--- config.mk ---
export PLATFORM = asap7
export DESIGN_NAME = serializer_arbiter
export DESIGN_NICKNAME = d
export VERILOG_FILES = /design/src/rtl/serializer_arbiter.sv
export SDC_FILE = /design/constraint.sdc
export NUM_CORES = 1
export LEC_CHECK = 0
export BUFFER_PORTS_ARGS = -buffer_cell BUFx2_ASAP7_75t_R
export CELL_PAD_IN_SITES_DETAIL_PLACEMENT = 1
export CELL_PAD_IN_SITES_GLOBAL_PLACEMENT = 1
export CORE_MARGIN = 1
export CORE_UTILIZATION = 30
export CORNER = BC
export DETAILED_ROUTE_END_ITERATION = 8
export PLACE_DENSITY_LB_ADDON = 0.05
export SYNTH_ARGS = -nofsm -noshare
export SYNTH_HDL_FRONTEND = slang
export SYNTH_SLANG_ARGS = --single-unit
--- constraint.sdc ---
# times in ps, capacitances in fF
create_clock -name i_clk -period 329 [get_ports i_clk]
set_input_delay 98.7 -clock i_clk [delete_from_list [all_inputs] [get_ports i_clk]]
set_output_delay 98.7 -clock i_clk [all_outputs]
set_load 2 [all_outputs]
--- src/rtl/serializer_arbiter.sv ---
// -----------------------------------------------------------------------------
// serializer_arbiter
//   Round-robin arbiter that shares one serializer between NUM_REQ word
//   sources. A word is accepted on a valid/ready handshake. It is then issued
//   as a single-cycle write strobe with the word registered alongside it. The
//   arbiter then waits for the serializer's busy window to open and close
//   before it considers the next grant.
//
// Ports
//   i_clk        clock, all logic on the rising edge
//   i_rst_n      asynchronous reset, active low
//   i_req_valid  per-requester word valid
//   i_req_data   requester k word at [k*DATA_WIDTH +: DATA_WIDTH]
//   o_req_ready  one-hot accept, high only in IDLE while the serializer is idle
//   o_ser_wen    one-cycle write strobe to the serializer
//   o_ser_data   registered word presented to the serializer
//   i_ser_busy   serializer busy flag
//   o_grant_id   index of the requester owning the current/last word
//   o_active     high whenever the arbiter is not idle
// -----------------------------------------------------------------------------
module serializer_arbiter #(
    parameter int NUM_REQ    = 4,
    parameter int DATA_WIDTH = 8
) (
    input  logic                          i_clk,
    input  logic                          i_rst_n,
    input  logic [NUM_REQ-1:0]            i_req_valid,
    input  logic [NUM_REQ*DATA_WIDTH-1:0] i_req_data,
    output logic [NUM_REQ-1:0]            o_req_ready,
    output logic                          o_ser_wen,
    output logic [DATA_WIDTH-1:0]         o_ser_data,
    input  logic                          i_ser_busy,
    output logic [$clog2(NUM_REQ)-1:0]    o_grant_id,
    output logic                          o_active
);

    localparam int              ID_W      = $clog2(NUM_REQ);
    localparam logic [ID_W:0]   NUM_REQ_W = (ID_W+1)'(NUM_REQ);
    localparam logic [ID_W-1:0] LAST_ID   = ID_W'(NUM_REQ - 1);

    typedef enum logic [1:0] {
        IDLE,
        ISSUE,
        WAIT_START,
        WAIT_DONE
    } state_t;

    state_t                state_reg;
    logic                  ser_wen_reg;
    logic [DATA_WIDTH-1:0] ser_data_reg;
    logic [ID_W-1:0]       grant_id_reg;
    logic [ID_W-1:0]       last_grant_reg;

    logic [DATA_WIDTH-1:0] req_word [NUM_REQ];
    logic [ID_W-1:0]       winner;
    logic                  any_valid;
    logic [ID_W:0]         cand;
    logic                  grant_en;

    // Unpack the flat data bus into one word per requester.
    generate
        for (genvar gi = 0; gi < NUM_REQ; gi++) begin : g_unpack
            assign req_word[gi] = i_req_data[gi*DATA_WIDTH +: DATA_WIDTH];
        end
    endgenerate

    // Round-robin search. It starts one past the last grant and wraps. The
    // candidate carries one extra bit so the sum can exceed NUM_REQ-1 before
    // it is folded back. This also works when NUM_REQ is not a power of two.
    always_comb begin
        winner    = '0;
        any_valid = 1'b0;
        cand      = '0;
        for (int i = 1; i <= NUM_REQ; i++) begin
            cand = {1'b0, last_grant_reg} + (ID_W+1)'(i);
            if (cand >= NUM_REQ_W) begin
                cand = cand - NUM_REQ_W;
            end
            if (!any_valid && i_req_valid[cand[ID_W-1:0]]) begin
                winner    = cand[ID_W-1:0];
                any_valid = 1'b1;
            end
        end
    end

    // A grant is only offered when the serializer is idle. The serializer has
    // no reset, so it may still be shifting after this block comes out of
    // reset. Ready is also held low while reset is asserted.
    assign grant_en = (state_reg == IDLE) && any_valid && !i_ser_busy && i_rst_n;

    generate
        for (genvar gi = 0; gi < NUM_REQ; gi++) begin : g_ready
            assign o_req_ready[gi] = grant_en && (winner == ID_W'(gi));
        end
    endgenerate

    always_ff @(posedge i_clk or negedge i_rst_n) begin
        if (!i_rst_n) begin
            state_reg      <= IDLE;
            ser_wen_reg    <= 1'b0;
            ser_data_reg   <= '0;
            grant_id_reg   <= '0;
            last_grant_reg <= LAST_ID;
        end else begin
            case (state_reg)
                IDLE: begin
                    ser_wen_reg <= 1'b0;
                    if (grant_en) begin
                        ser_data_reg   <= req_word[winner];
                        grant_id_reg   <= winner;
                        last_grant_reg <= winner;
                        ser_wen_reg    <= 1'b1;
                        state_reg      <= ISSUE;
                    end
                end
                ISSUE: begin
                    ser_wen_reg <= 1'b0;
                    state_reg   <= WAIT_START;
                end
                WAIT_START: begin
                    // No timeout or re-issue. A serializer that never goes
                    // busy parks the arbiter here.
                    ser_wen_reg <= 1'b0;
                    if (i_ser_busy) begin
                        state_reg <= WAIT_DONE;
                    end
                end
                WAIT_DONE: begin
                    ser_wen_reg <= 1'b0;
                    if (!i_ser_busy) begin
                        state_reg <= IDLE;
                    end
                end
                default: begin
                    ser_wen_reg <= 1'b0;
                    state_reg   <= IDLE;
                end
            endcase
        end
    end

    assign o_ser_wen  = ser_wen_reg;
    assign o_ser_data = ser_data_reg;
    assign o_grant_id = grant_id_reg;
    assign o_active   = (state_reg != IDLE);

endmodule

--- asap7_excerpts/config.mk ---
# Excerpt of asap7/config.mk
# A value set with ?= is a default, which the design's own settings replace.
export DONT_USE_CELLS          = *x1p*_ASAP7* *xp*_ASAP7*
export DONT_USE_CELLS          += SDF* ICG*
export PLACE_DENSITY ?= 0.60
export MIN_ROUTING_LAYER       ?= M2
export MIN_CLK_ROUTING_LAYER   ?= M4
export MAX_ROUTING_LAYER       ?= M7
--- asap7_excerpts/tech.lef ---
# Excerpt of asap7/lef/asap7_tech_1x_201209.lef
LAYER M2
  TYPE ROUTING ;
  DIRECTION HORIZONTAL ;
  WIDTH 0.018 ;
  PITCH 0.045 0.036 ;
END M2
LAYER M3
  TYPE ROUTING ;
  DIRECTION VERTICAL ;
  PITCH 0.036 ;
  WIDTH 0.018 ;
END M3
LAYER M4
  TYPE ROUTING ;
  DIRECTION HORIZONTAL ;
  PITCH 0.048 ;
  WIDTH 0.024 ;
END M4
LAYER M5
  TYPE ROUTING ;
  DIRECTION VERTICAL ;
  PITCH 0.048 ;
  WIDTH 0.024 ;
END M5
LAYER M6
  TYPE ROUTING ;
  DIRECTION HORIZONTAL ;
  PITCH 0.064 ;
  WIDTH 0.032 ;
END M6
LAYER M7
  TYPE ROUTING ;
  DIRECTION VERTICAL ;
  PITCH 0.064 ;
  WIDTH 0.032 ;
  TYPE ROUTING ;
  DIRECTION VERTICAL ;
END M7
# Excerpt of asap7/lef/asap7sc7p5t_28_R_1x_220121a.lef
SITE asap7sc7p5t
  CLASS CORE ;
  SIZE 0.054 BY 0.270 ;
END asap7sc7p5t
--- asap7_excerpts/setRC.tcl ---
# Excerpt of asap7/setRC.tcl
# kohm/um and fF/um, for estimates until the routed wires are extracted.
set_layer_rc -layer M2 -resistance 4.62311E-02 -capacitance 1.84542E-01
set_layer_rc -layer M3 -resistance 3.63251E-02 -capacitance 1.53955E-01
set_layer_rc -layer M4 -resistance 2.03083E-02 -capacitance 1.89434E-01
set_layer_rc -layer M5 -resistance 1.93005E-02 -capacitance 1.71593E-01
set_layer_rc -layer M6 -resistance 1.18619E-02 -capacitance 1.76146E-01
set_layer_rc -layer M7 -resistance 1.25311E-02 -capacitance 1.47030E-01
set_wire_rc -signal -resistance 3.23151E-02 -capacitance 1.73323E-01
set_wire_rc -clock -resistance 5.13971E-02 -capacitance 1.44549E-01
--- asap7_excerpts/cells.lib ---
/* An excerpt, not the whole library; the values are those that the flow read. Cells: for some kinds
   of gate, the type with the most instances after synthesis (run 1). It also covers part of the
   worst setup path after layout (run 1). Some of that path's arcs have their delay table, with only
   the index points near the path's slews and loads. The other tables are samples, cut to their
   first index points. All files have the units and conditions of the first. Other cells, attributes
   and tables are omitted. */
/* asap7/lib/NLDM/asap7sc7p5t_INVBUF_RVT_FF_nldm_220122.lib.gz */
library (asap7sc7p5t_INVBUF_RVT_FF_nldm_211120) {
  delay_model : table_lookup;
  capacitive_load_unit (1,ff);
  leakage_power_unit : "1pW";
  time_unit : "1ps";
  voltage_unit : "1V";
  nom_temperature : 0;
  nom_voltage : 0.77;
  operating_conditions (PVT_0P77V_0C) {
    process : 1;
    temperature : 0;
    voltage : 0.77;
  }
  lu_table_template (delay_template_7x7_x1) {
    variable_1 : input_net_transition;
    variable_2 : total_output_net_capacitance;
  }
  cell (BUFx2_ASAP7_75t_R) {
    area : 0.0729;
    pin (Y) {
      direction : output;
      function : "A";
      timing () {
        related_pin : "A";
        timing_sense : positive_unate;
        timing_type : combinational;
        cell_rise (delay_template_7x7_x1) {
          index_1 ("5, 10, 20");
          index_2 ("1.44, 2.88, 5.76");
          values ( \
            "12.833, 15.1458, 19.2469", \
            "14.375, 16.6819, 20.7855", \
            "17.1077, 19.4002, 23.4934" \
          );
        }
      }
    }
    pin (A) {
      direction : input;
      capacitance : 0.577042;
      rise_capacitance : 0.577042;
      fall_capacitance : 0.576706;
    }
  }
  cell (INVx1_ASAP7_75t_R) {
    area : 0.04374;
    leakage_power () {
      value : 32.6162;
    }
    pin (Y) {
      direction : output;
      function : "!A";
      timing () {
        related_pin : "A";
        timing_sense : negative_unate;
        timing_type : combinational;
        cell_fall (delay_template_7x7_x1) {
          index_1 ("5, 10");
          index_2 ("0.72, 1.44");
          values ( \
            "4.69356, 6.37879", \
            "5.91043, 7.93671" \
          );
        }
      }
    }
    pin (A) {
      direction : input;
      capacitance : 0.683716;
      rise_capacitance : 0.683678;
      fall_capacitance : 0.683716;
    }
  }
  cell (INVx5_ASAP7_75t_R) {
    area : 0.10206;
    pin (Y) {
      direction : output;
      function : "!A";
      timing () {
        related_pin : "A";
        timing_sense : negative_unate;
        timing_type : combinational;
        cell_rise (delay_template_7x7_x1) {
          index_1 ("10, 20, 40, 80");
          index_2 ("2.88, 5.76");
          values ( \
            "5.95016, 7.91316", \
            "7.76345, 10.3755", \
            "10.2751, 13.7184", \
            "13.8298, 18.3732" \
          );
        }
      }
    }
    pin (A) {
      direction : input;
      capacitance : 3.22842;
      rise_capacitance : 3.22842;
      fall_capacitance : 3.22213;
    }
  }
}
/* asap7/lib/NLDM/asap7sc7p5t_OA_RVT_FF_nldm_211120.lib.gz */
library (asap7sc7p5t_OA_RVT_FF_nldm_211120) {
  power_lut_template (power_template_7x7_x1) {
    variable_1 : input_transition_time;
    variable_2 : total_output_net_capacitance;
  }
  cell (OA21x2_ASAP7_75t_R) {
    area : 0.10206;
    leakage_power () {
      value : 118.393;
    }
    pin (Y) {
      direction : output;
      function : "(A1 * B) + (A2 * B)";
      internal_power () {
        related_pin : "B";
        when : "(!A1 * A2)";
        rise_power (power_template_7x7_x1) {
          index_1 ("5, 10");
          index_2 ("1.44, 2.88, 5.76");
          values ( \
            "0.2211, 0.231332, 0.242734", \
            "0.215092, 0.224645, 0.236653" \
          );
        }
      }
    }
    pin (A1) {
      direction : input;
      capacitance : 0.618357;
      rise_capacitance : 0.61012;
      fall_capacitance : 0.618357;
    }
    pin (A2) {
      direction : input;
      capacitance : 0.64849;
      rise_capacitance : 0.64849;
      fall_capacitance : 0.648421;
    }
    pin (B) {
      direction : input;
      capacitance : 0.636321;
      rise_capacitance : 0.636321;
      fall_capacitance : 0.629252;
    }
  }
}
/* asap7/lib/NLDM/asap7sc7p5t_SIMPLE_RVT_FF_nldm_211120.lib.gz */
library (asap7sc7p5t_SIMPLE_RVT_FF_nldm_250407) {
  lu_table_template (delay_template_7x7) {
    variable_1 : input_net_transition;
    variable_2 : total_output_net_capacitance;
  }
  cell (AND2x2_ASAP7_75t_R) {
    area : 0.08748;
    pin (Y) {
      direction : output;
      function : "(A * B)";
      timing () {
        related_pin : "B";
        timing_sense : positive_unate;
        timing_type : combinational;
        cell_rise (delay_template_7x7) {
          index_1 ("10, 20");
          index_2 ("1.44, 2.88, 5.76");
          values ( \
            "16.0074, 18.5079, 22.8394", \
            "18.674, 21.1732, 25.5252" \
          );
        }
      }
    }
    pin (A) {
      direction : input;
      capacitance : 0.565527;
      rise_capacitance : 0.565527;
      fall_capacitance : 0.554236;
    }
    pin (B) {
      direction : input;
      capacitance : 0.577011;
      rise_capacitance : 0.576139;
      fall_capacitance : 0.577011;
    }
  }
  cell (AND2x4_ASAP7_75t_R) {
    area : 0.1458;
    pin (Y) {
      direction : output;
      function : "(A * B)";
      timing () {
        related_pin : "A";
        timing_sense : positive_unate;
        timing_type : combinational;
        cell_rise (delay_template_7x7) {
          index_1 ("5, 10");
          index_2 ("2.88, 5.76");
          values ( \
            "14.1591, 16.6576", \
            "15.1338, 17.6328" \
          );
        }
      }
    }
    pin (A) {
      direction : input;
      capacitance : 1.12829;
      rise_capacitance : 1.12829;
      fall_capacitance : 1.10568;
    }
    pin (B) {
      direction : input;
      capacitance : 1.0873;
      rise_capacitance : 1.08537;
      fall_capacitance : 1.0873;
    }
  }
  cell (OR4x1_ASAP7_75t_R) {
    area : 0.10206;
    pin (Y) {
      direction : output;
      function : "(A) + (B) + (C) + (D)";
      timing () {
        related_pin : "C";
        timing_sense : positive_unate;
        timing_type : combinational;
        cell_rise (delay_template_7x7) {
          index_1 ("10, 20");
          index_2 ("0.72, 1.44");
          values ( \
            "12.515, 14.6227", \
            "14.8833, 17.0185" \
          );
        }
      }
    }
    pin (A) {
      direction : input;
      capacitance : 0.65693;
      rise_capacitance : 0.65693;
      fall_capacitance : 0.65538;
    }
    pin (B) {
      direction : input;
      capacitance : 0.613645;
      rise_capacitance : 0.602144;
      fall_capacitance : 0.613645;
    }
    pin (C) {
      direction : input;
      capacitance : 0.612334;
      rise_capacitance : 0.599666;
      fall_capacitance : 0.612334;
    }
    pin (D) {
      direction : input;
      capacitance : 0.630443;
      rise_capacitance : 0.61667;
      fall_capacitance : 0.630443;
    }
  }
  cell (OR4x2_ASAP7_75t_R) {
    area : 0.11664;
    pin (Y) {
      direction : output;
      function : "(A) + (B) + (C) + (D)";
      timing () {
        related_pin : "B";
        timing_sense : positive_unate;
        timing_type : combinational;
        cell_fall (delay_template_7x7) {
          index_1 ("5, 10");
          index_2 ("5.76, 11.52, 23.04");
          values ( \
            "38.3997, 46.9631, 61.7912", \
            "39.3493, 47.9398, 62.7563" \
          );
        }
      }
    }
    pin (A) {
      direction : input;
      capacitance : 0.656953;
      rise_capacitance : 0.656953;
      fall_capacitance : 0.655805;
    }
    pin (B) {
      direction : input;
      capacitance : 0.61397;
      rise_capacitance : 0.602273;
      fall_capacitance : 0.61397;
    }
    pin (C) {
      direction : input;
      capacitance : 0.611683;
      rise_capacitance : 0.599487;
      fall_capacitance : 0.611683;
    }
    pin (D) {
      direction : input;
      capacitance : 0.629715;
      rise_capacitance : 0.616013;
      fall_capacitance : 0.629715;
    }
  }
}
/* asap7/lib/NLDM/asap7sc7p5t_SEQ_RVT_FF_nldm_220123.lib */
library (asap7sc7p5t_SEQ_RVT_FF_nldm_220123) {
  power_lut_template (passive_power_template_7x1) {
    variable_1 : input_transition_time;
  }
  cell (DFFASRHQNx1_ASAP7_75t_R) {
    area : 0.37908;
    leakage_power () {
      value : 190.671;
    }
    pin (QN) {
      direction : output;
      function : "IQN";
    }
    pin (CLK) {
      direction : input;
      capacitance : 0.503152;
      rise_capacitance : 0.503152;
      fall_capacitance : 0.502958;
      internal_power () {
        when : "(!D * !RESETN * !SETN * !QN)";
        rise_power (passive_power_template_7x1) {
          index_1 ("5, 10, 20");
          values ( \
            "0.3345, 0.32966, 0.324972" \
          );
        }
      }
    }
    pin (D) {
      direction : input;
      capacitance : 0.623429;
      rise_capacitance : 0.623429;
      fall_capacitance : 0.620511;
    }
    pin (RESETN) {
      direction : input;
      capacitance : 0.802909;
      rise_capacitance : 0.802909;
      fall_capacitance : 0.800303;
    }
    pin (SETN) {
      direction : input;
      capacitance : 1.16446;
      rise_capacitance : 1.16211;
      fall_capacitance : 1.16446;
    }
    ff (IQN,IQNN) {
      clear : "!SETN";
      clocked_on : "CLK";
      next_state : "!D";
      preset : "!RESETN";
    }
  }
}
# == After elaboration in Yosys (flattened, before gate mapping) ==
# Cells that the tools add are included.
# word_totals
out_inout_bits,16
ff_bits,15
word_cells,81
inputBits,39
# op_classes
n_bitwise,1
n_eq_ne,9
n_lt_le_gt_ge,9
reduce_logical,20
mux,29
add_sub_neg,8
# ops
operator,count
2-to-1 mux 2 bit,11
binary-select mux 8 bit (select 2 bit),1
2-to-1 mux 8 bit,2
">= comparator 3 bit, second input constant",5
"< comparator 2 x 3 -> 1 bit, second input constant",4
logical AND 1 bit,10
2-to-1 mux 1 bit,9
binary-select mux 1 bit (select 2 bit),4
"equality test 2 bit, second input constant",4
case mux 2 bit (4 select lines),1
"subtractor 2 x 1 -> 2 bit, second input constant",4
"adder 2 x 2 -> 3 bit, second input constant",2
"inequality test 2 bit, second input constant",3
"equality test 2 x 1 -> 1 bit, second input constant",2
logical NOT 1 bit,4
logical NOT 2 bit,2
"adder 2 x 1 -> 3 bit, second input constant",1
"adder 2 x 3 -> 3 bit, second input constant",1
NOT 2 -> 3 bit,1
AND reduction 3 bit,1
OR reduction 3 bit,1
case mux 1 bit (2 select lines),1
AND reduction 2 bit,1
nonzero test 2 bit,1

# == Longest topological paths before layout ==
# Gate-level depths: netlist (run 1).
# logic_depth
word_depth,20
mapped_depth,7
mapped_depth_nobuf,7

# == Worst setup path before layout (run 1) ==
# No wires, ideal clock.
# synth_path
path_type,input to output
from,in i_req_valid[3]
to,out o_req_ready[3]
t_required_ps,230.3
path_buffers,1
path_stages,6
arrival_ps,205.9
slack_ps,24.4
path_cell_list,INVx1 -> OR3x1 -> AO32x1 -> NOR2x1 -> BUFx3 -> AND2x2
# synth_via
elab_chain_len,16
elab_cells_between_ends,27
cone_classes,eq/ne: 1; mux: 16; reduce/logical: 10
# synth_rtl
item,line_no,source
start: declaration,27,"input logic [NUM_REQ-1:0] i_req_valid,"
binary-select mux 1 bit (select 2 bit),79,if (!any_valid && i_req_valid[cand[ID_W-1:0]]) begin
2-to-1 mux 1 bit (implied by the code),79,
2-to-1 mux 1 bit,79,
logical NOT 1 bit,79,
logical AND 1 bit,79,
2-to-1 mux 1 bit,79,
logical NOT 1 bit,79,
logical AND 1 bit,79,
2-to-1 mux 1 bit,79,
logical NOT 1 bit,79,
logical AND 1 bit,79,
2-to-1 mux 1 bit,79,
logical AND 1 bit (3 in series),89,assign grant_en = (state_reg == IDLE) && any_valid && !i_ser_busy && i_rst_n;
logical AND 1 bit *,93,assign o_req_ready[gi] = grant_en && (winner == ID_W'(gi));
end: declaration,29,"output logic [NUM_REQ-1:0] o_req_ready,"
# Every way passes the cells marked *; elsewhere a longest branch is shown, timed or not. The select of a mux whose other input is x is not followed.

# == Worst setup path in the final report (run 1) ==
# layout_path
from,in i_req_valid[1]
to,out o_req_ready[0]
# Same word-level chain as after synthesis.

# == Use of the excerpt's cells after synthesis (run 1) ==
# synth_cells_by_type
lib_cell,count,area_um2
INVx1,17,0.744
OA21x2,16,1.633
DFFASRHQNx1,15,5.686
AND2x2,7,0.612
AND2x4,1,0.146
OR4x2,1,0.117
INVx5,1,0.102
OR4x1,1,0.102
BUFx2,1,0.073
other types (15),59,5.817
total,119,15.032

# == Cell delays on the worst setup path of the routed design (run 1) ==
# With extracted wires. A load is pins plus wire; the timer also models wire resistance, so a delay can differ from the table's value at that load.
# layout_path_start
path_type,input to output
port_arrival_ps,98.7
# layout_path_arcs
lib_cell,arc,edges,input_wire_delay_ps,input_slew_ps,load_fF,arc_delay_ps,out_arrival_ps
BUFx2,A to Y,rise to rise,0.0,0.1,3.40,14.3,113.0
OR4x1,C to Y,rise to rise,0.2,13.4,1.05,14.2,127.5
INVx1,A to Y,rise to fall,0.1,9.0,0.74,5.7,133.3
OR4x2,B to Y,fall to fall,0.0,6.3,6.04,38.7,172.1
INVx5,A to Y,fall to rise,0.8,25.0,1.99,7.5,180.3
AND2x4,A to Y,rise to rise,0.1,8.5,3.64,15.4,195.8
AND2x2,B to Y,rise to rise,0.4,10.1,0.70,14.7,210.9
BUFx2,A to Y,rise to rise,0.0,6.3,2.37,14.6,225.5
# layout_path_end
arrival_ps,225.9
t_required_ps,230.3
slack_ps,4.4

==> impl_metrics.py, run 1 <==
metrics = {
    "clock_network": {
        "clk_latency_ps": 32,
        "htreeDepth": 1,
        "path_clk_slew_ps": 21,
        "cts_tree": "built",
        "cts-root-buf": "BUFx2",
        "cts.sinks": 15,
        "hold_buffers": 0,
        "postCtsSetupRepairBufs": 0,
        "clock_path_buffers": 2,
        "numCtsBuffers": 3,
    },
    "floorplanning": {
        "fp.dieW_um": 9.08,
        "die-area_um2": 82.4,
        "fp-row-count": 25,
        "start_util": 0.317,
        "core_um2": 47.4,
        "num_io_pins": 55,
        "fp.dieH_um": 9.08,
    },
    "routing": {
        "top_layer": "M5",
        "ant_nets": 0,
        "drt_iter0_markers": 23,
        "wl_um": 425,
        "wl_m2_um": 151,
        "via_per_inst": 5.57,
        "vias": 1386,
        "drcViolationCount": 0,
        "dr.pass1.iters": 3,
        "dr_wl_m3_um": 197,
        "wl_per_cell_um": 1.71,
        "dr_wl_m4_um": 36,
    },
    "worst_setup_path": {
        "rr_startpoint": "last_grant_reg[1]",
        "critPathCaptureType": "primary output",
        "r2r_cells": 7,
        "cp-start-kind": "primary input",
        "worstSetupEndpoint": "o_req_ready[0]",
        "rrSetupSlack_ps": 122,
        "setup.worst_path.class": "in -> out",
        "crit_path_max_fanout": 5,
        "timing.rr.end": "o_ser_data[4]",
        "required_ps": 230,
        "startpoint": "i_req_valid[1]",
        "arrival_ps": 226,
    },
    "synth": {
        "synth_area_leaders": "DFFASRHQNx1 (38%), OA21x2 (11%), AO21x1 (8.1%)",
        "ys_ff_latch": 15,
        "synth_top_area_frac": 0.378,
        "syn_area_um2": 15.0,
        "syn_inst": 119,
        "syn_avg_cell_area_um2": 0.126,
        "yosysSeqAreaShare": 0.378,
        "synth_warnings": 1,
        "yosysTopAreaCell": "DFFASRHQNx1",
        "synthDistinctLibCells": 24,
    },
    "sta": {
        "setup_tns_ps": 0,
        "tightest_slew_ps": 51.4,
        "final.period_utilization": 0.986,
        "maxSlewViolCount": 0,
        "max_slew_margin": 0.839,
        "final-setup-viol-count": 0,
        "hold_violations": 0,
        "fmax_ghz": 3.08,
        "fin_skew_ps": 1.82,
        "min_period_ps": 325,
        "rsz0062_at_grt": "no",
    },
    "global_route": {
        "grt_pass1_vias": 1581,
        "grt_pass1_wl_um": 684,
        "grt_remaining_overflow": 0,
        "grt_usage": 0.0682,
        "grt_max_degree": 16,
    },
    "run_status": {
        "status": "finished clean",
    },
    "cells_and_area": {
        "syn_to_final_growth_pct": 47.8,
        "num_antenna_cells": 0,
        "final_common_cell": "BUFx2",
        "seqCellArea_um2": 5.69,
        "largest_reg_flops": 8,
        "layout_common_cells": "BUFx2 (56), INVx1 (17), OA21x2 (16)",
        "final_nets": 239,
        "drive_gt1_frac": 0.528,
        "n_fill_cell": 363,
        "multiInputGateArea_um2": 8.00,
        "final_area_um2": 22.2,
    },
    "power": {
        "cellLeakagePower_nw": 11.8,
        "power_density_nw_per_um2": 18400,
        "p_total_uw": 409,
        "vdd_drop_max_v": 0.00303,
    },
    "placement": {
        "port_buffers": 54,
        "dpl_cell_area_um2": 21.8,
        "gp_congestion": 0.494,
        "hpwl_um": 366,
    },
    "hold_path": {
        "min_path_type": "reg -> reg",
    },
    "job": {
        "maxCapViolCount": 0,
    },
}
timing repair:
| item | 4_1_cts | 5_1_grt |
|---|---|---|
| gates resized for setup | 0 | 1 |
| hold endpoints to repair | 0 | 0 |
| endpoints found under the setup margin | 0 | 3 |
critical path: stages:
cell and delay [ps]:
BUFx2 14, OR4x1 14, INVx1 6, OR4x2 39
INVx5 7, AND2x4 15, AND2x2 15, BUFx2 15
area by class of cell:
cell class / instances / share of cell area
Multi-Input combinational cell: 79 / 0.360
Timing Repair Buffer: 66 / 0.225
Inverter: 20 / 0.0433
Tie cell: 15 / 0.0295
Clock buffer: 4 / 0.0203
Tap cell: 50 / 0.0656
Sequential cell: 15 / 0.256
cells by family (layout without fill, tap and decap cells):
| logic type | Yosys count | count (layout) | share of synthesized area |
|---|---|---|---|
| flops | 15 | 15 | 0.378 |
| other cells | 1 | 15 | 0.00291 |
| buf+inv | 24 | 90 | 0.0863 |
| simple gates | 33 | 33 | 0.199 |
| compound gates | 46 | 46 | 0.334 |
power by group:
part	leakage (nW)	switching (mW)	internal, mW
Clock	0.359	0.0233	0.0328
Sequential	1.72	0.0210	0.109
Combinational	9.71	0.106	0.117
Total	11.8	0.150	0.259
metrics by stage:
| stage | hold WS, ps | utilization | instances | setup slack (ps) |
|---|---|---|---|---|
| floorplan | 38.2 | - | 133 | 24.4 |
| global placement | 39.5 | 0.459 | 245 | 3.58 |
| detailed placement | 40.2 | 0.459 | 245 | 1.56 |
| CTS | 40.4 | 0.469 | 249 | 1.26 |
| global route | 41.3 | 0.469 | 249 | 0.183 |
| finish | 40.1 | 0.469 | 249 | 4.44 |
layer usage:
metal / vias up / GRT usage
M7: - / 0
M5: 0 / 0.0417
M2: 722 / 0.129
M6: 0 / 0
M3: 70 / 0.138
M4: 33 / 0.0259
M1: 561 / -
Yosys cell counts (all sizes together):
library cell	instances
OA21	16
BUF	4
AND3	12
OR3	3
NOR2	3
OR2	1
AO21	15
AOI21	3
AO32	2
TIEHI	1
INV	20
AO221	8
NAND2	4
AND2	8
OR4	2
OAI21	2
DFFASRHQN	15
how the worst min path moves through the flow:
stage	start	cells past startpoint	slack, ps	endpoint
4_1_cts	o_grant_id[0]	1	40	o_grant_id[0]
5_1_grt	o_grant_id[0]	1	41	o_grant_id[0]
6_report	o_grant_id[0]	1	40	o_grant_id[0]
3_3_place_gp	o_grant_id[0]	1	40	o_grant_id[0]
3_5_place_dp	o_grant_id[0]	1	40	o_grant_id[0]
2_1_floorplan	o_grant_id[0]	1	38	o_grant_id[0]
Power figures use the tool's default switching activity.
==> run 2: changes to the inputs <==
--- a/config.mk
+++ b/config.mk
@@ -5,11 +5,12 @@
 export SDC_FILE = /design/constraint.sdc
 export NUM_CORES = 1
 export LEC_CHECK = 0
+export ABC_AREA = 1
 export BUFFER_PORTS_ARGS = -buffer_cell BUFx2_ASAP7_75t_R
 export CELL_PAD_IN_SITES_DETAIL_PLACEMENT = 1
 export CELL_PAD_IN_SITES_GLOBAL_PLACEMENT = 1
-export CORE_MARGIN = 1
-export CORE_UTILIZATION = 30
+export CORE_MARGIN = 0.75
+export CORE_UTILIZATION = 40
 export CORNER = BC
 export DETAILED_ROUTE_END_ITERATION = 8
 export PLACE_DENSITY_LB_ADDON = 0.05
==> impl_metrics.py, run 2 <==
metrics = {
    "global_route": {
        "grt_pass1_wl_um": 917,
        "grt_max_degree": 16,
        "grt_remaining_overflow": 0,
        "grt_pass1_vias": 1993,
        "grt_usage": 0.0846,
    },
    "synth": {
        "synth_comb_area_leader": "simple AND/OR/NAND/NOR gates",
        "ys_top_cells_by_count": "NAND2x1 (44), NOR2x1 (30), INVx1 (27)",
        "async_reset_ff_frac": 1.00,
        "synthDistinctLibCells": 25,
        "syn_area_um2": 23.3,
        "synth_xor_area_frac": 0.0137,
        "ys_ff_latch": 15,
        "synthFlopType": "DFFASRHQNx1",
        "synth_area_leaders": "DFFASRHQNx1 (24%), NAND2x1 (16%), AOI21x1 (11%)",
        "syn_inst": 200,
        "syn_avg_cell_area_um2": 0.117,
        "synth_compound_area_frac": 0.222,
        "yosysTopAreaCell": "DFFASRHQNx1",
        "post-synth-top-count-cell": "NAND2x1",
        "synthAdderAreaFrac": 0,
        "yosys.area_share.simple": 0.429,
        "yosysSeqAreaShare": 0.244,
        "synth_top_area_frac": 0.244,
        "synth_warnings": 1,
    },
    "run_status": {
        "status": "finished, violations left",
        "violations": "negative setup slack",
    },
    "floorplanning": {
        "start_util": 0.406,
        "fp.dieH_um": 9.14,
        "die-area_um2": 83.5,
        "fp.dieW_um": 9.14,
        "fp-row-count": 28,
        "core_um2": 57.6,
        "num_io_pins": 55,
    },
    "worst_setup_path": {
        "critPathCaptureType": "primary output",
        "setup.worst_path.class": "in -> out",
        "cp-start-kind": "primary input",
        "slowest_stage": "NAND3x1",
        "required_ps": 230,
        "crit_path_max_fanout": 4,
        "critPathMaxStageDelay_ps": 22,
        "arrival_ps": 248,
        "critical-path-top-delay-family": "simple AND/OR/NAND/NOR gates",
        "crit_buf_inv": 2,
        "path_cells": "BUFx3 -> NAND2x2 -> OAI21x1 -> NOR2x1 -> NAND2x1 -> OAI21x1 -> NOR2x2 -> NAND3x1 -> NOR2x2 -> BUFx3",
    },
    "cells_and_area": {
        "num_antenna_cells": 0,
        "final_nets": 347,
        "largest_reg_flops": 8,
        "drive_gt1_frac": 0.446,
        "syn_to_final_growth_pct": 44.4,
        "final_common_cell": "BUFx2",
        "layout_common_cells": "BUFx2 (50), BUFx3 (45), NAND2x1 (39)",
    },
    "placement": {
        "port_buffers": 54,
        "hpwl_um": 427,
        "gp_congestion": 0.538,
    },
    "sta": {
        "max_slew_margin": 0.871,
        "setup_tns_ps": -65.7,
        "fin_skew_ps": 1.84,
        "maxSlewViolCount": 0,
        "hold_violations": 0,
        "final.period_utilization": 1.05,
        "post-route-worst-setup-slack_ps": -17.8,
        "final-setup-viol-count": 4,
        "rsz0062_at_grt": "yes",
        "fmax_ghz": 2.88,
        "worst_hold_slack_ps": 48.0,
        "tightest_slew_ps": 41.3,
        "min_period_ps": 347,
    },
    "clock_network": {
        "cts-root-buf": "BUFx2",
        "cts.sinks": 15,
        "numCtsBuffers": 3,
        "cts_tree": "built",
        "path_clk_slew_ps": 20,
        "htreeDepth": 1,
        "clock_path_buffers": 2,
        "clk_latency_ps": 32,
    },
    "routing": {
        "ant_nets": 0,
        "drcViolationCount": 0,
        "dr.pass1.iters": 3,
        "wl_um": 543,
        "vias": 2030,
        "drt_iter0_markers": 24,
        "wl_per_cell_um": 1.50,
        "via_per_inst": 5.59,
    },
    "power": {
        "vdd_drop_max_v": 0.00612,
        "cellLeakagePower_nw": 20.4,
        "power_density_nw_per_um2": 29900,
    },
    "hold_path": {
        "min_path_type": "reg -> reg",
    },
    "job": {
        "maxCapViolCount": 0,
    },
}
## run 2: worst paths after layout
kind                       depth (start not counted)               from  slack (ps)                end
max                                               10     i_req_valid[1]         -18     o_req_ready[0]
min                                                3      o_ser_data[4]          48      o_ser_data[4]
max reg2reg                                       14  last_grant_reg[0]          55      o_ser_data[3]
min reg2reg                                        3      o_ser_data[4]          48      o_ser_data[4]
max in group asynchronous                          2            i_rst_n         224  last_grant_reg[1]
min in group asynchronous                          2            i_rst_n          79      o_ser_data[5]
## run 2: metrics by stage
stage / setup slack [ps] / utilization / cells / instance area, um^2 / power, mW
CTS: -19.8 / 0.582 / 361 / 33.5 / 1.00
floorplan: -24.5 / - / 214 / 24.2 / 0.750
detailed placement: -23.9 / 0.547 / 346 / 31.5 / 0.901
global placement: -22.4 / 0.547 / 346 / 31.5 / 0.897
global route: -28.4 / 0.586 / 363 / 33.7 / 1.06
finish: -17.8 / 0.586 / 363 / 33.7 / 1.01
## run 2: logic make-up after synthesis
group                  Yosys count
other                            1
flip-flops                      15
XOR/XNOR                         2
buffers and inverters           34
AND/OR/NAND/NOR                102
AO/OA/AOI/OAI                   46
## run 2: timing repair
item | CTS | global route
hold endpoints to repair | 0 | 0
resized for setup | 19 | 1
pin swaps | 24 | 7
setup buffers | 11 | 2
endpoints found under the setup margin | 4 | 4
hold buffers | 0 | 0
## run 2: cell type report
| class | count | area (um^2) |
|---|---|---|
| Timing Repair Buffer | 94 | 7.84 |
| Fill cell | 510 | 23.9 |
| Inverter | 29 | 1.44 |
| Multi-Input combinational cell | 150 | 16.2 |
| Clock buffer | 4 | 0.292 |
| Tie cell | 15 | 0.656 |
| Tap cell | 56 | 1.63 |
| Sequential cell | 15 | 5.69 |
## run 2: power by group
group          internal [mW]  total [mW]  switching (mW)
combinational          0.348       0.836           0.487
clock                 0.0162      0.0391          0.0229
sequential             0.113       0.132          0.0192
## run 2: routing by layer
metal | routed length (um) | global-route usage | vias up
M3 | 252 | 0.165 | 97
M1 | - | - | 823
M5 | 20 | 0.0291 | 0
M2 | 234 | 0.198 | 1084
M6 | 0 | 0 | 0
M4 | 36 | 0.0187 | 26
M7 | 0 | 0 | -
## run 2: tightest hold or removal path, stage by stage, from the launching register on
cell and delay [ps]:
DFFASRHQNx1 40, INVx1 8, NOR2x1 9, AOI21x1 6
==> run 3: changes to the inputs <==
--- a/config.mk
+++ b/config.mk
@@ -5,12 +5,12 @@
 export SDC_FILE = /design/constraint.sdc
 export NUM_CORES = 1
 export LEC_CHECK = 0
-export ABC_AREA = 1
+export ABC_AREA = 0
 export BUFFER_PORTS_ARGS = -buffer_cell BUFx2_ASAP7_75t_R
 export CELL_PAD_IN_SITES_DETAIL_PLACEMENT = 1
 export CELL_PAD_IN_SITES_GLOBAL_PLACEMENT = 1
 export CORE_MARGIN = 0.75
-export CORE_UTILIZATION = 40
+export CORE_UTILIZATION = 35
 export CORNER = BC
 export DETAILED_ROUTE_END_ITERATION = 8
 export PLACE_DENSITY_LB_ADDON = 0.05
==> constraint.sdc (replaced) <==
# times in ps, capacitances in fF
create_clock -name i_clk -period 350 [get_ports i_clk]
set_input_delay 105 -clock i_clk [delete_from_list [all_inputs] [get_ports i_clk]]
set_output_delay 105 -clock i_clk [all_outputs]
set_load 2 [all_outputs]
==> impl_metrics.py, run 3 (same netlist as run 1, synthesis figures left out) <==
metrics = {
    "placement": {
        "dp_cells": 240,
        "hpwl_um": 349,
        "gp_congestion": 0.508,
        "port_buffers": 54,
    },
    "cells_and_area": {
        "final_common_cell": "BUFx2",
        "final_nets": 236,
        "layout_common_cells": "BUFx2 (57), INVx1 (17), OA21x2 (16)",
        "num_antenna_cells": 0,
        "final_cells": 244,
        "drive_gt1_frac": 0.520,
        "syn_to_final_growth_pct": 45.6,
        "largest_reg_flops": 8,
    },
    "routing": {
        "wl_per_cell_um": 1.65,
        "dr.pass1.iters": 3,
        "via_per_inst": 5.82,
        "dr_wl_m3_um": 195,
        "wl_m2_um": 149,
        "dr_wl_m4_um": 28,
        "top_layer": "M5",
        "drt_iter0_markers": 12,
        "vias": 1420,
        "wl_um": 402,
        "drcViolationCount": 0,
        "ant_nets": 0,
    },
    "floorplanning": {
        "fp.dieW_um": 8.05,
        "die-area_um2": 64.9,
        "fp.dieH_um": 8.05,
        "num_io_pins": 55,
        "start_util": 0.355,
        "fp-row-count": 24,
        "core_um2": 42.3,
    },
    "worst_setup_path": {
        "critPathMaxStageDelay_ps": 43,
        "timing.rr.end": "o_ser_data[7]",
        "cp-start-kind": "primary input",
        "slowest_stage": "OR4x2",
        "rr_startpoint": "last_grant_reg[1]",
        "required_ps": 245,
        "setup.worst_path.class": "in -> out",
        "crit_path_frequent_cell": "BUFx2",
        "arrival_ps": 237,
        "rrSetupSlack_ps": 141,
        "path_cells": "BUFx2 -> OR4x1 -> INVx1 -> OR4x2 -> NOR2x1 -> AND2x2 -> BUFx2",
        "critPathCaptureType": "primary output",
        "r2r_cells": 7,
        "crit_path_max_fanout": 7,
    },
    "global_route": {
        "grt_usage": 0.0784,
        "grt_pass1_wl_um": 638,
        "grt_pass1_vias": 1508,
        "grt_max_degree": 16,
        "grt_remaining_overflow": 0,
    },
    "run_status": {
        "status": "finished clean",
    },
    "hold_path": {
        "hold_end": "o_grant_id[0]",
        "min_path_type": "reg -> reg",
        "hp-start": "o_grant_id[0]",
        "hold_depth": 1,
    },
    "sta": {
        "final.period_utilization": 0.976,
        "setup_tns_ps": 0,
        "fmax_ghz": 2.93,
        "min_period_ps": 342,
        "hold_violations": 0,
        "rsz0062_at_grt": "no",
        "fin_skew_ps": 2.63,
        "maxSlewViolCount": 0,
        "final-setup-viol-count": 0,
        "max_slew_margin": 0.844,
        "tightest_slew_ps": 49.9,
    },
    "job": {
        "maxCapViolCount": 0,
    },
    "power": {
        "clock_power_share": 0.138,
        "pwr-share-seq": 0.321,
        "switching_power_uw": 141,
        "power.internal_uw": 240,
        "vdd_drop_max_v": 0.00230,
        "power_density_nw_per_um2": 17400,
        "power_switching_share": 0.371,
        "power_frac_comb": 0.540,
        "cellLeakagePower_nw": 11.5,
    },
    "clock_network": {
        "clock_path_buffers": 2,
        "clk_latency_ps": 32,
        "cts_resized": 0,
        "htreeDepth": 1,
        "hold_buffers": 0,
        "cts.sinks": 15,
        "cts-root-buf": "BUFx2",
        "numCtsBuffers": 3,
        "cts_tree": "built",
        "postCtsSetupRepairBufs": 0,
        "path_clk_slew_ps": 20,
    },
}
==> run 3: how the worst max path moves through the flow <==
stage,startpoint,end,slack [ps],cells after the start
after floorplan,i_req_valid[3],o_req_ready[3],33,6
after global placement,i_req_valid[0],o_req_ready[1],11,8
after detailed placement,i_req_valid[0],o_req_ready[2],9,7
after CTS,i_req_valid[0],o_req_ready[2],8,7
after global routing,i_req_valid[0],o_req_ready[2],4,7
final,i_req_valid[0],o_req_ready[2],8,7
==> run 3: layer usage <==
layer  global-route usage  vias up
M2                  0.158      746
M3                  0.163       84
M5                 0.0419        0
M1                      -      555
M6                      0        0
M7                      0        -
M4                 0.0189       35
==> run 3: layout make-up <==
type                    instances  area [um^2]
fillers                       349         20.5
multi-input cells              79         8.00
flip-flops and latches         15         5.69
repair buffers                 63         4.72
well taps                      48         1.40
inverters                      20        0.962
tie cells                      15        0.656
clock buffers                   4        0.452
==> run 3: power groups by stage <==
stage	combinational [mW]	sequential, mW	clock (mW)
5_1_grt	0.217	0.125	0.0552
4_1_cts	0.208	0.123	0.0527
2_1_floorplan	0.149	0.124	0
6_report	0.206	0.123	0.0528
3_3_place_gp	0.205	0.124	0
3_5_place_dp	0.208	0.125	0
==> run 3: critical path, delay by kind of cell <==
kind | cells | cell delay (ps)
buffers and inverters | 3 | 35
AND/OR/NAND/NOR | 4 | 95
==> run 3: stage by stage <==
| step | hold slack (ps) | worst slack [ps] | instance area, um^2 | utilization | power, mW |
|---|---|---|---|---|---|
| after floorplan | 38.2 | 32.8 | 15.6 | - | 0.273 |
| after global placement | 39.5 | 11.3 | 21.4 | 0.506 | 0.329 |
| after detailed placement | 40.7 | 8.81 | 21.4 | 0.506 | 0.333 |
| after CTS | 40.7 | 8.48 | 21.9 | 0.517 | 0.384 |
| after global routing | 42.1 | 4.12 | 21.9 | 0.517 | 0.397 |
| final | 39.8 | 8.46 | 21.9 | 0.517 | 0.381 |
